--- src/rtl/trace_pkg.sv ---
// trace_pkg: command codes, channel op encodings, barrier FSM states and decode helpers
package trace_pkg;
  typedef enum logic [3:0] {
    CMD_DR    = 4'd0,
    CMD_DW    = 4'd1,
    CMD_IR    = 4'd2,
    CMD_SNP_I = 4'd3,
    CMD_SNP_R = 4'd4,
    CMD_SNP_W = 4'd5,
    CMD_SNP_M = 4'd6,
    CMD_CLEAR = 4'd8,
    CMD_PRINT = 4'd9
  } cmd_e;
  typedef enum logic [1:0] {L1_DR, L1_DW, L1_IR} l1_op_e;
  typedef enum logic [1:0] {SNP_I, SNP_R, SNP_W, SNP_M} snp_op_e;
  typedef enum logic {IDLE, PULSE} state_e;
  function automatic logic is_l1(input logic [3:0] c);
    return c <= CMD_IR;
  endfunction
  function automatic logic is_snoop(input logic [3:0] c);
    return c >= CMD_SNP_I && c <= CMD_SNP_M;
  endfunction
endpackage

--- src/rtl/trace_fifo.sv ---
// trace_fifo: synchronous FIFO with a registered output stage; occupancy includes the output register
module trace_fifo #(
  parameter int W = 34,
  parameter int DEPTH = 4
) (
  input  logic         clk,
  input  logic         rst,
  input  logic         push,
  input  logic [W-1:0] din,
  input  logic         pop,
  output logic [W-1:0] dout,
  output logic         valid,
  output logic         full,
  output logic         empty
);
  localparam int AW = $clog2(DEPTH);
  logic [W-1:0] mem [DEPTH];
  logic [AW-1:0] wp, rp;
  logic [AW:0] cnt;
  logic load;
  assign load = (cnt != '0) && (!valid || pop);
  assign empty = cnt == '0;
  assign full = (cnt + {{AW{1'b0}}, valid}) == (AW+1)'(DEPTH);
  // storage array, written on push only
  always_ff @(posedge clk)
    if (push) mem[wp] <= din;
  // pointers, occupancy and output register refill
  always_ff @(posedge clk or posedge rst)
    if (rst) begin
      wp <= '0;
      rp <= '0;
      cnt <= '0;
      valid <= 1'b0;
      dout <= '0;
    end else begin
      wp <= push ? wp + AW'(1) : wp;
      rp <= load ? rp + AW'(1) : rp;
      dout <= load ? mem[rp] : dout;
      cnt <= cnt + (AW+1)'(push) - (AW+1)'(load);
      valid <= load ? 1'b1 : pop ? 1'b0 : valid;
    end
endmodule

--- src/rtl/trace_dispatcher.sv ---
// trace_dispatcher: routes trace records to L1/snoop FIFOs and barrier pulses; TRACE_DISPATCH_STATS_EN enables counters
module trace_dispatcher
  import trace_pkg::*;
#(
  parameter int ADDR_W = 32,
  parameter int CMD_W = 4,
  parameter int DEPTH = 4,
  parameter int CNT_W = 32
) (
  input  logic              clk,
  input  logic              rst,
  input  logic              in_valid,
  output logic              in_ready,
  input  logic [CMD_W-1:0]  in_cmd,
  input  logic [ADDR_W-1:0] in_addr,
  output logic              l1_valid,
  input  logic              l1_ready,
  output logic [1:0]        l1_op,
  output logic [ADDR_W-1:0] l1_addr,
  output logic              snp_valid,
  input  logic              snp_ready,
  output logic [1:0]        snp_op,
  output logic [ADDR_W-1:0] snp_addr,
  output logic              clear_pulse,
  output logic              print_pulse,
  output logic              err_pulse,
  output logic [CNT_W-1:0]  stat_l1,
  output logic [CNT_W-1:0]  stat_snp,
  output logic [CNT_W-1:0]  stat_err
);
  logic [3:0] lo, snp_idx;
  logic hi0, l1_cmd, snp_cmd, bar_cmd, acc;
  logic l1_full, l1_empty, snp_full, snp_empty;
  logic [ADDR_W+1:0] l1_q, snp_q;
  state_e state;
  assign lo = in_cmd[3:0];
  assign hi0 = (in_cmd >> 4) == '0;
  assign l1_cmd = hi0 && is_l1(lo);
  assign snp_cmd = hi0 && is_snoop(lo);
  assign bar_cmd = hi0 && (lo == CMD_CLEAR || lo == CMD_PRINT);
  assign snp_idx = lo - 4'd3;
  assign in_ready = state == PULSE ? 1'b0 :
                    l1_cmd  ? !l1_full :
                    snp_cmd ? !snp_full :
                    bar_cmd ? (l1_empty && snp_empty && !l1_valid && !snp_valid) : 1'b1;
  assign acc = in_valid && in_ready;
  assign {l1_op, l1_addr} = l1_q;
  assign {snp_op, snp_addr} = snp_q;
  trace_fifo #(.W(ADDR_W+2), .DEPTH(DEPTH)) u_l1 (
    .clk(clk), .rst(rst), .push(acc && l1_cmd), .din({lo[1:0], in_addr}),
    .pop(l1_valid && l1_ready), .dout(l1_q), .valid(l1_valid), .full(l1_full), .empty(l1_empty)
  );
  trace_fifo #(.W(ADDR_W+2), .DEPTH(DEPTH)) u_snp (
    .clk(clk), .rst(rst), .push(acc && snp_cmd), .din({snp_idx[1:0], in_addr}),
    .pop(snp_valid && snp_ready), .dout(snp_q), .valid(snp_valid), .full(snp_full), .empty(snp_empty)
  );
  // barrier FSM: one pulse cycle after an accepted clear/print, plus the undefined-code pulse
  always_ff @(posedge clk or posedge rst)
    if (rst) begin
      state <= IDLE;
      clear_pulse <= 1'b0;
      print_pulse <= 1'b0;
      err_pulse <= 1'b0;
    end else begin
      state <= (state == IDLE && acc && bar_cmd) ? PULSE : IDLE;
      clear_pulse <= acc && bar_cmd && lo == CMD_CLEAR;
      print_pulse <= acc && bar_cmd && lo == CMD_PRINT;
      err_pulse <= acc && !l1_cmd && !snp_cmd && !bar_cmd;
    end
`ifdef TRACE_DISPATCH_STATS_EN
  // saturating acceptance counters, zeroed by an accepted clear
  always_ff @(posedge clk or posedge rst)
    if (rst) begin
      stat_l1 <= '0;
      stat_snp <= '0;
      stat_err <= '0;
    end else if (acc && bar_cmd && lo == CMD_CLEAR) begin
      stat_l1 <= '0;
      stat_snp <= '0;
      stat_err <= '0;
    end else begin
      stat_l1 <= (acc && l1_cmd && stat_l1 != '1) ? stat_l1 + CNT_W'(1) : stat_l1;
      stat_snp <= (acc && snp_cmd && stat_snp != '1) ? stat_snp + CNT_W'(1) : stat_snp;
      stat_err <= (acc && !l1_cmd && !snp_cmd && !bar_cmd && stat_err != '1) ? stat_err + CNT_W'(1) : stat_err;
    end
`else
  assign stat_l1 = '0;
  assign stat_snp = '0;
  assign stat_err = '0;
`endif
endmodule

--- config.mk ---
export PLATFORM = asap7
export DESIGN_NAME = trace_dispatcher
export DESIGN_NICKNAME = d
export VERILOG_FILES = /design/src/rtl/trace_pkg.sv /design/src/rtl/trace_fifo.sv /design/src/rtl/trace_dispatcher.sv
export SDC_FILE = /design/constraint.sdc
export NUM_CORES = 1
export LEC_CHECK = 0
export ABC_AREA = 1
export BUFFER_PORTS_ARGS = -buffer_cell BUFx2_ASAP7_75t_R
export CAP_MARGIN = 10
export CORE_MARGIN = 1.5
export CORE_UTILIZATION = 50
export CORNER = TC
export CTS_BUF_LIST = BUFx2_ASAP7_75t_R
export DETAILED_ROUTE_END_ITERATION = 7
export PLACE_DENSITY = 0.74
export SLEW_MARGIN = 30
export SYNTH_ARGS = -nofsm -noshare
export SYNTH_HDL_FRONTEND = slang
export SYNTH_SLANG_ARGS = --single-unit
--- constraint.sdc ---
# times in ps, capacitances in fF
create_clock -name clk -period 360 [get_ports clk]
set_input_delay 0 -clock clk [delete_from_list [all_inputs] [get_ports clk]]
set_output_delay 0 -clock clk [all_outputs]
set_load 10 [all_outputs]
Word-level counts from Yosys, hierarchy flattened

Memories as Yosys holds them, arrays and structs flattened. A register that Yosys moved wholly into a read port is not among the register bits.
Index checks and enable logic that the tools add are counted.
Widths: inputs -> output; s select.

Flip-flop bits (word level): 20
Bits in writable memories: 272
Input port bits: 41
Output and inout bits: 170
Logic and storage cells: 81
Memories: 2

Add/subtract/negate cells: 11
Order comparisons: 3
Equal/unequal tests: 4
Multiplexer cells: 13
Bitwise gates (word level): 1
Reductions and logical operators: 35

Memories:

| memory    | words | width | read ports | clocked after memory_dff | write ports | RTL line         | text |
|---|---|---|---|---|---|---|---|
| u_l1.mem  | 4     | 34    | 1          | 1                        | 1           | trace_fifo.sv:17 | `logic [W-1:0] mem [DEPTH];` |
| u_snp.mem | 4     | 34    | 1          | 1                        | 1           | trace_fifo.sv:17 |  |

Operators with widths:

| cell                | count |
|---|---|
| $logic_and 1x1->1   | 19 |
| $mux 1              | 13 |
| $add 3x1->3         | 4 |
| $add 2x1->2 const B | 4 |
| $eq 4x4->1 const B  | 2 |
| $logic_not 1->1     | 7 |
| $eq 3x3->1 const B  | 2 |
| $logic_not 3->1     | 2 |
| $reduce_bool 3->1   | 2 |
| $sub 3x1->3         | 2 |
| $ge 4x2->1 const B  | 1 |
| $le 4x2->1 const B  | 1 |
| $le 4x3->1 const B  | 1 |
| $reduce_bool 2->1   | 2 |
| $logic_or 1x1->1    | 3 |
| $sub 2x2->2 const B | 1 |
| $not 1->1           | 1 |

Depth between registers and ports, before layout

Gate-level depths: netlist of the first run.

Depth after elaboration: 12
Mapped depth: 13
Gate-level depth less buffers: 12

Modules after synthesis

A second synthesis of the first run with hierarchy kept.

Cells, all modules: 2,128
Area total of the unflattened synthesis: 267.660 sq um

By module, submodules not included:

| module           | instances | cells each | area an instance (sq um) | sequential area each (sq um) |
|---|---|---|---|---|
| trace_fifo       | 2         | 995        | 127.779                  | 55.579 |
| trace_dispatcher | 1         | 138        | 12.101                   | 1.516 |

Worst setup path after synthesis of the first run

No wires, ideal clock.

Kind: flip-flop to flip-flop
Start point: register u_snp.cnt[1]
End point: register u_snp.cnt[1]
Library setup time: 23.4 ps
Arrival time: 360.0 ps
Setup slack: -23.4 ps
Stages on the path, launching flop included: 13
Path buffers: 0
Clock period less this slack: 383.4 ps
Cells stage by stage: DFFASRHQNx1 -> INVx1 -> NAND2x1 -> NOR2x1 -> NOR2x1 -> NOR2x2 -> NOR2x1 -> NAND3x2 -> OAI21x1 -> INVx1 -> OA21x2 -> FAx1 -> INVx1

Longest elaborated chain between the ends: 12

Ends and longest elaborated chain:

| what                                                                 | RTL line         | text |
|---|---|---|
| start, declared                                                      | trace_fifo.sv:19 | `logic [AW:0] cnt;` |
| start signal, assigned                                               | trace_fifo.sv:39 | `cnt <= cnt + (AW+1)'(push) - (AW+1)'(load);` |
| parallel branches: the longest is 11 deep, another holds $add 3x1->3 | -                |  |
| $sub 3x1->3 (*)                                                      | trace_fifo.sv:39 |  |

Mark *: on every way between the ends.
A chain may end at the register's enable or synchronous reset.

Worst setup path after layout of the first run

Start point: register u_snp.valid
End point: memory u_snp.mem[3][7]

Longest elaborated chain between the ends: 10

Ends and longest elaborated chain:

| what                                            | RTL line                                       | text |
|---|---|---|
| start, declared                                 | trace_fifo.sv:12                               | `output logic valid,` |
| start signal, assigned                          | trace_fifo.sv:40                               | `valid <= load ? 1'b1 : pop ? 1'b0 : valid;` |
| $add 3x1->3 or $logic_not 1->1 (tied branches)  | trace_fifo.sv:23, trace_dispatcher.sv:45       |  |
| $eq 3x3->1 or $logic_and 1x1->1 (tied branches) | trace_fifo.sv:23, trace_dispatcher.sv:45       |  |
| $logic_not 1->1 or $mux 1 (tied branches)       | trace_dispatcher.sv:44, trace_dispatcher.sv:45 |  |
| $mux 1 (*)                                      | trace_dispatcher.sv:44                         | `snp_cmd ? !snp_full :` |
| $mux 1 (*)                                      | trace_dispatcher.sv:43                         | `l1_cmd ? !l1_full :` |
| $mux 1 (*)                                      | trace_dispatcher.sv:42                         | `assign in_ready = state == PULSE ? 1'b0 :` |
| $logic_and 1x1->1 (*)                           | trace_dispatcher.sv:46                         | `assign acc = in_valid && in_ready;` |
| $logic_and 1x1->1 (*)                           | trace_dispatcher.sv:54                         | `.clk(clk), .rst(rst), .push(acc && snp_cmd), .din({snp_idx[1:0], in_addr}),` |
| $mux 1 (*)                                      | trace_fifo.sv:26                               | `if (push) mem[wp] <= din;` |
| $mux 1 (not written as such) (*)                | trace_fifo.sv:26                               |  |
| end, declared                                   | trace_fifo.sv:17                               |  |

Mark *: on every way between the ends. The rest lies on a longest branch, timed or not.

==> flow_summary.toml, run 1 <==
[sta]
min_period_ps = 387.5
hold_ws_ps = 8.534
fin_crit_sh_pct = 107.7
finalHoldViolations = 0
worstMarginPinSlew_ps = 201.3
skew_ps = 14.13
fin_ws_ps = -27.55
drv_slew = 0
finalSetupViolations = 280
max_freq_mhz = 2580
maxSlewHeadroom_pct = 37.11
rsz0062_at_grt = "true"

[outcome]
violations = "setup timing"
outcome = "finished, violations left"

[detailed_routing]
first_pass_iters = 5
routedWlPerCell_um = 2.266
drt_first_iter_violations = 507
vias_per_cell = 7.034
ant_nets = 0
vias = 21400
wl_um = 6893
drcViolationCount = 0

[flow_run]
drv_cap = 0

[setup_path]
cp-end-kind = "register"
worstPathMaxFanout = 34
arrival_ps = 479
cp.required_ps = 452
worstSetupStartpointType = "register"
crit_type = "reg2reg"

[placement]
portBuffers = 114
dp_hpwl_um = 4273
gp_congestion = 0.5898
place_area_um2 = 294.8

[logic_synthesis]
synth_top_area_cell = "DFFHQNx1"
yosysTopAreaCellShare_pct = 27.79
ys_warn_count = 1
synthCells = 2326
synth_cell_types = 33
ys_seq_elements = 360
synth.avg_cell_area_um2 = 0.1227
synth.cell_area_um2 = 285.4
yosysSeqAreaShare_pct = 39.48
ys_top_cells_by_area = "DFFHQNx1 28%, DFFASRHQNx1 12%, NAND2x1 9.4%"

[layout]
fin_nets = 2857
final_area_um2 = 332.2
antennaDiodeCount = 0
area_delta_synth_final_pct = 16.41
drive_above_1_share_pct = 27.88

[global_routing]
m2_usage_pct = 23.41
grt_pass1_wl_um = 10150
groute.layer.m3.usage_pct = 23.61
grt_pass1_vias = 19540
grt_busiest_layer = "M3"
grt_util_all_layers_pct = 10.73
grt_use_m4_pct = 2.793
grt_max_degree = 88
overflow = 0

[clock_tree]
clk_pin_slew_ps = 32
cts_tree = "done"
cts_sinks = 360
cts_buffers = 66
clockBufferDepth = 3
h-tree-depth = 3
insertion_delay_ps = 114
root_buffer = "BUFx2"

[die]
io-pin-count = 211
die_y_um = 26.89
core_um2 = 567.1
die_area_um2 = 723.0
num_rows = 88
initial_utilization_pct = 50.32
die_w_um = 26.89

[power]
power.leakage_nw = 258.8
peakVddDrop_v = 0.007176
power_density_nw_per_um2 = 21020
power_mw = 6.983

[min_path]
min_path_type = "in2async"
-- critical path: stages (launching register included) --
cell	delay, ps
DFFASRHQNx1	83
NOR2x1	23
BUFx3	23
NAND2x1	10
NAND2x1	21
NAND2x2	14
NAND2x2	18
NOR3x2	26
BUFx3	28
NAND3x1	14
BUFx10	34
OAI21x1	23
NAND2x1	18
-- per-stage QoR --
step / setup slack [ps] / instances / setup TNS [ps] / util, %
after floorplan: -20.12 / 2508 / -69.62 / -
after global placement: -2.395 / 2618 / -34.85 / 51.98
after detailed placement: -4.015 / 2618 / -57.05 / 51.98
after CTS: -0.1254 / 2971 / -0.1254 / 56.53
after global routing: -33.24 / 3042 / -5604 / 58.57
final: -27.55 / 3042 / -4422 / 58.57
-- cell usage in the layout (no fill, tap or decap), drive strengths merged --
| cell type | n |
|---|---|
| TIELO | 96 |
| XNOR2 | 1 |
| AO221 | 35 |
| OAI22 | 3 |
| NAND3 | 76 |
| INV | 386 |
| OAI21 | 195 |
| BUF | 615 |
| AO22 | 19 |
| AOI21 | 3 |
| OR2 | 1 |
| OA21 | 115 |
| DFFASRHQN | 88 |
| NOR3 | 5 |
| OR3 | 205 |
| AND2 | 20 |
| TIEHI | 88 |
| XOR2 | 9 |
| AO21 | 206 |
| DFFHQN | 272 |
| NAND2 | 312 |
| FA | 2 |
| AND3 | 6 |
| NOR2 | 108 |
-- cell usage after synthesis (all sizes together) --
| cell type | count |
|---|---|
| NOR3 | 5 |
| FA | 2 |
| NOR2 | 108 |
| AND2 | 20 |
| TIEHI | 1 |
| DFFHQN | 272 |
| AO21 | 206 |
| INV | 378 |
| OAI22 | 3 |
| AOI21 | 3 |
| NAND3 | 76 |
| DFFASRHQN | 88 |
| OR2 | 1 |
| AO22 | 19 |
| XOR2 | 9 |
| OAI21 | 195 |
| BUF | 265 |
| AND3 | 6 |
| TIELO | 1 |
| AO221 | 35 |
| OR3 | 205 |
| XNOR2 | 1 |
| NAND2 | 312 |
| OA21 | 115 |
-- state kept, by name, indices dropped and copies added, names as in the netlist --
name,cells
u_l1.cnt,3
u_snp.dout,34
print_pulse,1
u_snp.wp,2
clear_pulse,1
u_snp.rp,2
u_l1.mem,136
u_snp.valid,1
u_l1.wp,2
err_pulse,1
state,1
u_l1.valid,1
u_l1.dout,34
u_l1.rp,2
u_snp.mem,136
u_snp.cnt,3
-- worst paths after layout --
kind,slack [ps],from,to,cells after the start
max in group asynchronous,216,rst,u_snp.dout[12]$_DFFE_PP0P_,11
min reg2reg,61,u_snp.mem[1][26]$_DFFE_PP_,u_snp.mem[1][26]$_DFFE_PP_,3
min,9,rst,print_pulse$_DFF_PP0_,9
max reg2reg,-28,u_snp.valid$_DFFE_PP0P_,u_snp.mem[3][7]$_DFFE_PP_,12
min in group clk,12,in_addr[21],u_snp.mem[3][21]$_DFFE_PP_,8
max,-28,u_snp.valid$_DFFE_PP0P_,u_snp.mem[3][7]$_DFFE_PP_,12
-- routing by layer --
| metal | share of wire, % | vias to the layer above | wire (um) |
|---|---|---|---|
| M1 | - | 8125 | - |
| M2 | 34 | 11690 | 2325 |
| M3 | 53 | 1367 | 3633 |
| M4 | 11 | 213 | 754 |
| M5 | 2.6 | 0 | 180 |
| M6 | 0 | 0 | 0 |
| M7 | 0 | - | 0 |
-- cell type report --
class / count / area (um2)
clock buffer: 112 / 8.165
clock inverter: 8 / 0.4666
fill: 2759 / 234.9
inverter: 378 / 16.69
multi-input combinational: 1321 / 134.9
sequential: 360 / 112.7
tap: 176 / 5.132
tie: 184 / 8.048
timing repair buffer: 503 / 46.15
-- cells by family (layout without fill, tap and decap cells) --
kind of cell               after synthesis  in the layout  share of synthesized area (%)
AOI/OAI and AO/OA                      576            576                          21.34
xor gates and xnor gates                10             10                         0.5620
adders and majority gates                2              2                         0.1431
buffers and inverters                  643           1001                          13.51
DFF                                    360            360                          39.48
other                                    2            184                        0.03066
and+or+nand+nor                        733            733                          24.93
-- power by group --
group / leakage [nW] / internal, mW / switching (mW)
Combinational: 174 / 1.44 / 2.31
Sequential: 77.1 / 2.17 / 0.297
Clock: 8.05 / 0.309 / 0.445
-- timing repair --
item	CTS	global route
endpoints found under the hold margin	417	31
endpoints found under the setup margin	45	277
hold buffers	231	19
gates resized for setup	4	86
cloned	0	20
pin swaps	1	34
setup buffers	2	30
Power figures use the tool's default switching activity.
==> run 2: changes to the inputs <==
--- a/config.mk
+++ b/config.mk
@@ -5,7 +5,7 @@
 export SDC_FILE = /design/constraint.sdc
 export NUM_CORES = 1
 export LEC_CHECK = 0
-export ABC_AREA = 1
+export ABC_AREA = 0
 export BUFFER_PORTS_ARGS = -buffer_cell BUFx2_ASAP7_75t_R
 export CAP_MARGIN = 10
 export CORE_MARGIN = 1.5
==> run 2 against run 1 <==
Net effect:
- the flow now finishes without violations
- clock power shrank 8.7%
- highest routed layer unchanged
- largest power group unchanged
- wire length shrank 21%
- area after synthesis shrank 13%
- non-clock buffer count shrank 41
- sequential power grew 6%
- largest cell class is now registers
- flip-flop and latch count is the same
- sequential share of layout area grew 6.0 points
- total power shrank 7.0%
- clock-buffer cell count shrank 13
- global-route usage shrank 0.69 points
- synthesized cell count shrank 20%
- critical endpoint is now u_l1.mem[1][10]$_DFFE_PP_
==> flow_summary.toml, run 2 <==
[logic_synthesis]
synth_top_flop_cell = "DFFHQNx1"
ys_warn_count = 1
synth.cell_area_um2 = 246.9
yosysMostFrequentCell = "DFFHQNx1"
synth_top_area_cell = "DFFHQNx1"
async_reset_ff_share_pct = 24.44
yosysTopAreaCellShare_pct = 32.13
ys_top_cells_by_area = "DFFHQNx1 32%, DFFASRHQNx1 14%, OA21x2 9.2%"
synthCells = 1872
yosysSeqAreaShare_pct = 45.64
synth.avg_cell_area_um2 = 0.1319
synth_cell_types = 35
ys_seq_elements = 360
ys_top_cells_by_count = "272 x DFFHQNx1, 237 x NAND2x1, 224 x INVx1, 222 x OA21x2, 192 x BUFx2"

[placement]
dp_hpwl_um = 3348
gp_congestion = 0.5488
place_area_um2 = 252.4
portBuffers = 114
dp_slack_ps = 21.45
placed_cells = 2141

[layout]
final_cell_mix = "503 x BUFx2, 272 x DFFHQNx1, 237 x NAND2x1, 222 x OA21x2, 220 x INVx1"
reg_top3 = "u_l1.mem x136, u_snp.mem x136"
fillers = 2597
area_delta_synth_final_pct = 14.36
antennaDiodeCount = 0
fin_cells = 2548
final_common_cell = "BUFx2"
fin_nets = 2389
final_area_um2 = 282.3
drive_above_1_share_pct = 39.94
utilization_pct = 58.17

[die]
die_y_um = 25.22
initial_utilization_pct = 50.86
die_w_um = 25.22
die_area_um2 = 636.0
num_rows = 81
io-pin-count = 211
core_um2 = 485.4

[sta]
worstMarginPinSlew_ps = 192.7
min_period_ps = 353.1
finalHoldViolations = 0
drv_slew = 0
rsz0062_at_grt = "true"
fin_crit_sh_pct = 98.08
timing.setup.tns_ps = 0
finalSetupViolations = 0
maxSlewHeadroom_pct = 39.78
fin_ws_ps = 6.929
skew_ps = 13.97
max_freq_mhz = 2832
hold_ws_ps = 13.89

[outcome]
outcome = "completed"

[setup_path]
reg2reg_from = "u_l1.cnt[0]$_DFF_PP0_"
startpoint = "u_l1.cnt[0]$_DFF_PP0_"
cp-end-kind = "register"
crit_path_end = "u_l1.mem[1][10]$_DFFE_PP_"
cp.required_ps = 456
reg2reg_depth = 7
crit_path_top_delay_cell = "DFFASRHQNx1"
reg2reg_slack_ps = 7
worstSetupStartpointType = "register"
crit_type = "reg2reg"
slowest_delay_ps = 71
r2r-end = "u_l1.mem[1][10]$_DFFE_PP_"
worstPathMaxFanout = 68
arrival_ps = 449
crit_chain = "BUFx3 > AND4x2 > OR5x1 > BUFx10 > NAND2x1 > OA21x2 > BUFx2"

[clock_tree]
root_buffer = "BUFx2"
cts_buffers = 61
cts_sinks = 360
clk_pin_slew_ps = 28
clockBufferDepth = 3
insertion_delay_ps = 115
h-tree-depth = 2
cts_tree = "done"

[detailed_routing]
wl_um = 5464
first_pass_iters = 5
vias = 17720
drt_first_iter_violations = 372
ant_nets = 0
drcViolationCount = 0
vias_per_cell = 6.956
routedWlPerCell_um = 2.144

[global_routing]
overflow = 0
grt_max_degree = 97
grt_util_all_layers_pct = 10.05
grt_pass1_vias = 16500
grt_pass1_wl_um = 8445

[flow_run]
drv_cap = 0

[power]
power.leakage_nw = 222.5
power_mw = 6.496
power_density_nw_per_um2 = 23010
peakVddDrop_v = 0.007635

[min_path]
min_path_type = "in2async"
[run 2: cell types whose count changed after synthesis, sizes merged, moves of 65 or more]
cell / before / now
OA21: 115 / 222
OAI21: 195 / 19
NOR2: 108 / 7
OR3: 205 / 71
INV: 378 / 224
AO21: 206 / 141
NAND2: 312 / 240
AND3: 6 / 127
NAND3: 76 / 2
[run 2: report_power, final]
group          leakage (nW)  internal [mW]  switching (mW)
Clock                  7.03          0.273           0.416
Combinational           138           1.48            1.69
Sequential             77.3           2.26           0.371
Total                   223           4.02            2.48
[run 2: worst min path at each step]
stage	startpoint	end	slack [ps]	depth (start not counted)
2_1_floorplan	in_valid	err_pulse$_DFF_PP0_	2	1
4_1_cts	in_addr[10]	u_l1.mem[2][10]$_DFFE_PP_	0.2	7
6_report	rst	u_l1.dout[15]$_DFFE_PP0P_	14	9
3_3_place_gp	in_valid	state$_DFF_PP0_	29	2
3_5_place_dp	in_valid	state$_DFF_PP0_	30	2
5_1_grt	in_addr[15]	u_snp.mem[3][15]$_DFFE_PP_	0.02	8
[run 2: area by class of cell]
type                       count  area, um2  share of cell area [%]
sequential                   360      112.7                   39.91
tie                          184      8.048                   2.851
timing repair buffer         462      36.33                   12.87
inverter                     224      9.885                   3.501
clock inverter                 4     0.2770                 0.09812
multi-input combinational   1053      103.2                   36.54
tap                          162      4.724                   1.673
clock buffer                  99      7.217                   2.556
[run 2: kinds of logic after synthesis]
logic type / synth area share (%)
AOI/OAI and AO/OA: 21.00
xor gates and xnor gates: 0.8446
adders and majority gates: 0.1654
buffers and inverters: 12.54
DFF: 45.64
other: 0.03544
and+or+nand+nor: 19.77
[run 2: critical path: cells and delay by family (launching register included)]
kind	cells	cell delay, ps
flip-flops	1	71
AND/OR/NAND/NOR	3	109
AO/OA/AOI/OAI	1	26
buffers and inverters	3	81
[run 2: metal layers]
metal	share of wire [%]	routed length [um]	track usage [%]
M7	0	0	0
M4	10	547	2.442
M6	0	0	0
M3	50	2723	21.11
M2	37	2012	22.68
M5	3.3	180	2.646
[run 2: what timing repair did]
| item | 4_1_cts | 5_1_grt |
|---|---|---|
| gates resized for setup | 2 | 3 |
| pin swaps | 0 | 3 |
| gates cloned | 0 | 0 |
| endpoints found under the setup margin | 1 | 2 |
| hold endpoints to repair | 444 | 55 |
| setup buffers | 6 | 6 |
| hold buffers | 268 | 24 |
==> run 3: changes to the inputs <==
--- a/config.mk
+++ b/config.mk
@@ -13,7 +13,7 @@
 export CORNER = TC
 export CTS_BUF_LIST = BUFx2_ASAP7_75t_R
 export DETAILED_ROUTE_END_ITERATION = 7
-export PLACE_DENSITY = 0.74
+export PLACE_DENSITY = 0.71
 export SLEW_MARGIN = 30
 export SYNTH_ARGS = -nofsm -noshare
 export SYNTH_HDL_FRONTEND = slang
==> constraint.sdc (replaced) <==
# times in ps, capacitances in fF
create_clock -name clk -period 410 [get_ports clk]
set_input_delay 0 -clock clk [delete_from_list [all_inputs] [get_ports clk]]
set_output_delay 0 -clock clk [all_outputs]
set_load 10 [all_outputs]
==> run 3 against run 2 <==
Net effect:
- total power is 12% lower
- non-clock buffer count is 71 lower
- clock-buffer cell count is 5 higher
- via count is 0.25% lower
- combinational power is 14% lower
- clock power is 6.7% lower
- cell area is 1.8% lower
- sequential share of layout area is 0.75 points higher
- utilization is 1.1 points lower
- largest power group unchanged
==> flow_summary.toml, run 3 (synthesis gave the netlist of run 2 again) <==
[outcome]
outcome = "completed"

[clock_tree]
root_buffer = "BUFx2"
insertion_delay_ps = 106
h-tree-depth = 3
hold_buffers = 238
clockBufferDepth = 3
clk_pin_slew_ps = 28
postCtsSetupBuffers = 0
cts_sinks = 360
cts_buffers = 66
cts_tree = "done"

[setup_path]
arrival_ps = 479
crit_path_top_delay_cell = "DFFASRHQNx1"
crit_family = "simple AND/OR/NAND/NOR gates"
path_buf_inv = 2
worstPathMaxFanout = 107
slowest_delay_ps = 91
worstSetupStartpointType = "register"
crit_chain = "NAND2x1 > OR3x1 > AND3x1 > BUFx10 > NAND2x2 > BUFx3 > AO21x2"
cp-end-kind = "register"
cp.required_ps = 499
crit_type = "reg2reg"

[detailed_routing]
wl_um = 5402
drcViolationCount = 0
vias = 17680
vias_per_cell = 7.091
first_pass_iters = 4
drt_first_iter_violations = 349
routedWlPerCell_um = 2.167
ant_nets = 0

[sta]
max_freq_mhz = 2562
finalSetupViolations = 0
timing.setup.tns_ps = 0
min_period_ps = 390.3
hold_ws_ps = 11.97
worstMarginPinSlew_ps = 200.5
fin_ws_ps = 19.65
skew_ps = 9.713
finalHoldViolations = 0
maxSlewHeadroom_pct = 37.33
drv_slew = 0
fin_crit_sh_pct = 95.21
rsz0062_at_grt = "false"

[die]
num_rows = 81
initial_utilization_pct = 50.86
die_w_um = 25.22
die_y_um = 25.22
die_area_um2 = 636.0
io-pin-count = 211
core_um2 = 485.4

[placement]
dp_slack_ps = 63.08
dp_hpwl_um = 3299
portBuffers = 114
gp_congestion = 0.5546

[layout]
area_delta_synth_final_pct = 12.27
reg_top3 = "u_l1.mem x136, u_snp.mem x136"
drive_above_1_share_pct = 38.35
fillers = 2549
fin_nets = 2323
final_common_cell = "BUFx2"
utilization_pct = 57.10
final_cell_mix = "459 x BUFx2, 272 x DFFHQNx1, 237 x NAND2x1, 222 x INVx1, 222 x OA21x2"
antennaDiodeCount = 0

[global_routing]
grt_pass1_wl_um = 8439
grt_pass1_vias = 16280
grt_max_degree = 108
overflow = 0
grt_util_all_layers_pct = 10.09

[power]
power_mw = 5.697
power.leakage_nw = 215.0
peakVddDrop_v = 0.006752
power_density_nw_per_um2 = 20560

[min_path]
min_path_type = "in2reg"

[flow_run]
drv_cap = 0
## run 3: cell types whose count changed in the layout (fill, tap and decap cells not counted), moves of 6 or more
| cell | delta |
|---|---|
| BUFx6f | -6 |
| BUFx2 | -44 |
| INVx2 | +10 |
| BUFx3 | -16 |
## run 3: final timing paths
check | startpoint | cells past startpoint | endpoint | slack, ps
worst max-delay path | u_snp.cnt[0]$_DFF_PP0_ | 7 | u_snp.mem[1][13]$_DFFE_PP_ | 20
worst min register to register | u_snp.mem[1][33]$_DFFE_PP_ | 1 | u_snp.mem[1][33]$_DFFE_PP_ | 51
max in group asynchronous | rst | 9 | u_snp.dout[6]$_DFFE_PP0P_ | 324
worst min-delay path | in_addr[19] | 7 | u_l1.mem[3][19]$_DFFE_PP_ | 12
worst max register to register | u_snp.cnt[0]$_DFF_PP0_ | 7 | u_snp.mem[1][13]$_DFFE_PP_ | 20
min in group asynchronous | rst | 9 | u_l1.dout[17]$_DFFE_PP0P_ | 25
## run 3: through the flow
step	instances	cell area, um2
final	2493	277.2
after global routing	2493	277.2
after detailed placement	2132	250.9
after global placement	2132	250.9
after floorplan	2054	254.8
after CTS	2489	276.9
## run 3: tightest hold or removal path: cells and delay by family
| kind | cells | cell delay (ps) |
|---|---|---|
| buffers and inverters | 6 | 108 |
| AO/OA/AOI/OAI | 1 | 27 |
## run 3: final cells by class
class,count,area [um2],area share [%]
clock buffer,104,7.582,2.736
clock inverter,15,0.9040,0.3262
inverter,224,9.856,3.556
multi-input combinational,1053,103.1,37.21
sequential,360,112.7,40.65
tap,162,4.724,1.704
tie,184,8.048,2.904
timing repair buffer,391,30.22,10.91
## run 3: per-layer routing
metal  GRT usage, %  routed length (um)  vias up
M4            2.695                 541      188
M6                0                   0        0
M2            23.24                2047     9679
M1                -                   -     6703
M7                0                   0        -
M3            20.87                2642     1109
M5            2.364                 171        0
## run 3: where the power goes
part / internal [mW] / switching [mW] / leakage [nW]
logic: 1.26 / 1.48 / 130
registers: 1.99 / 0.324 / 77.3
clock network: 0.257 / 0.386 / 7.91
total: 3.51 / 2.19 / 215
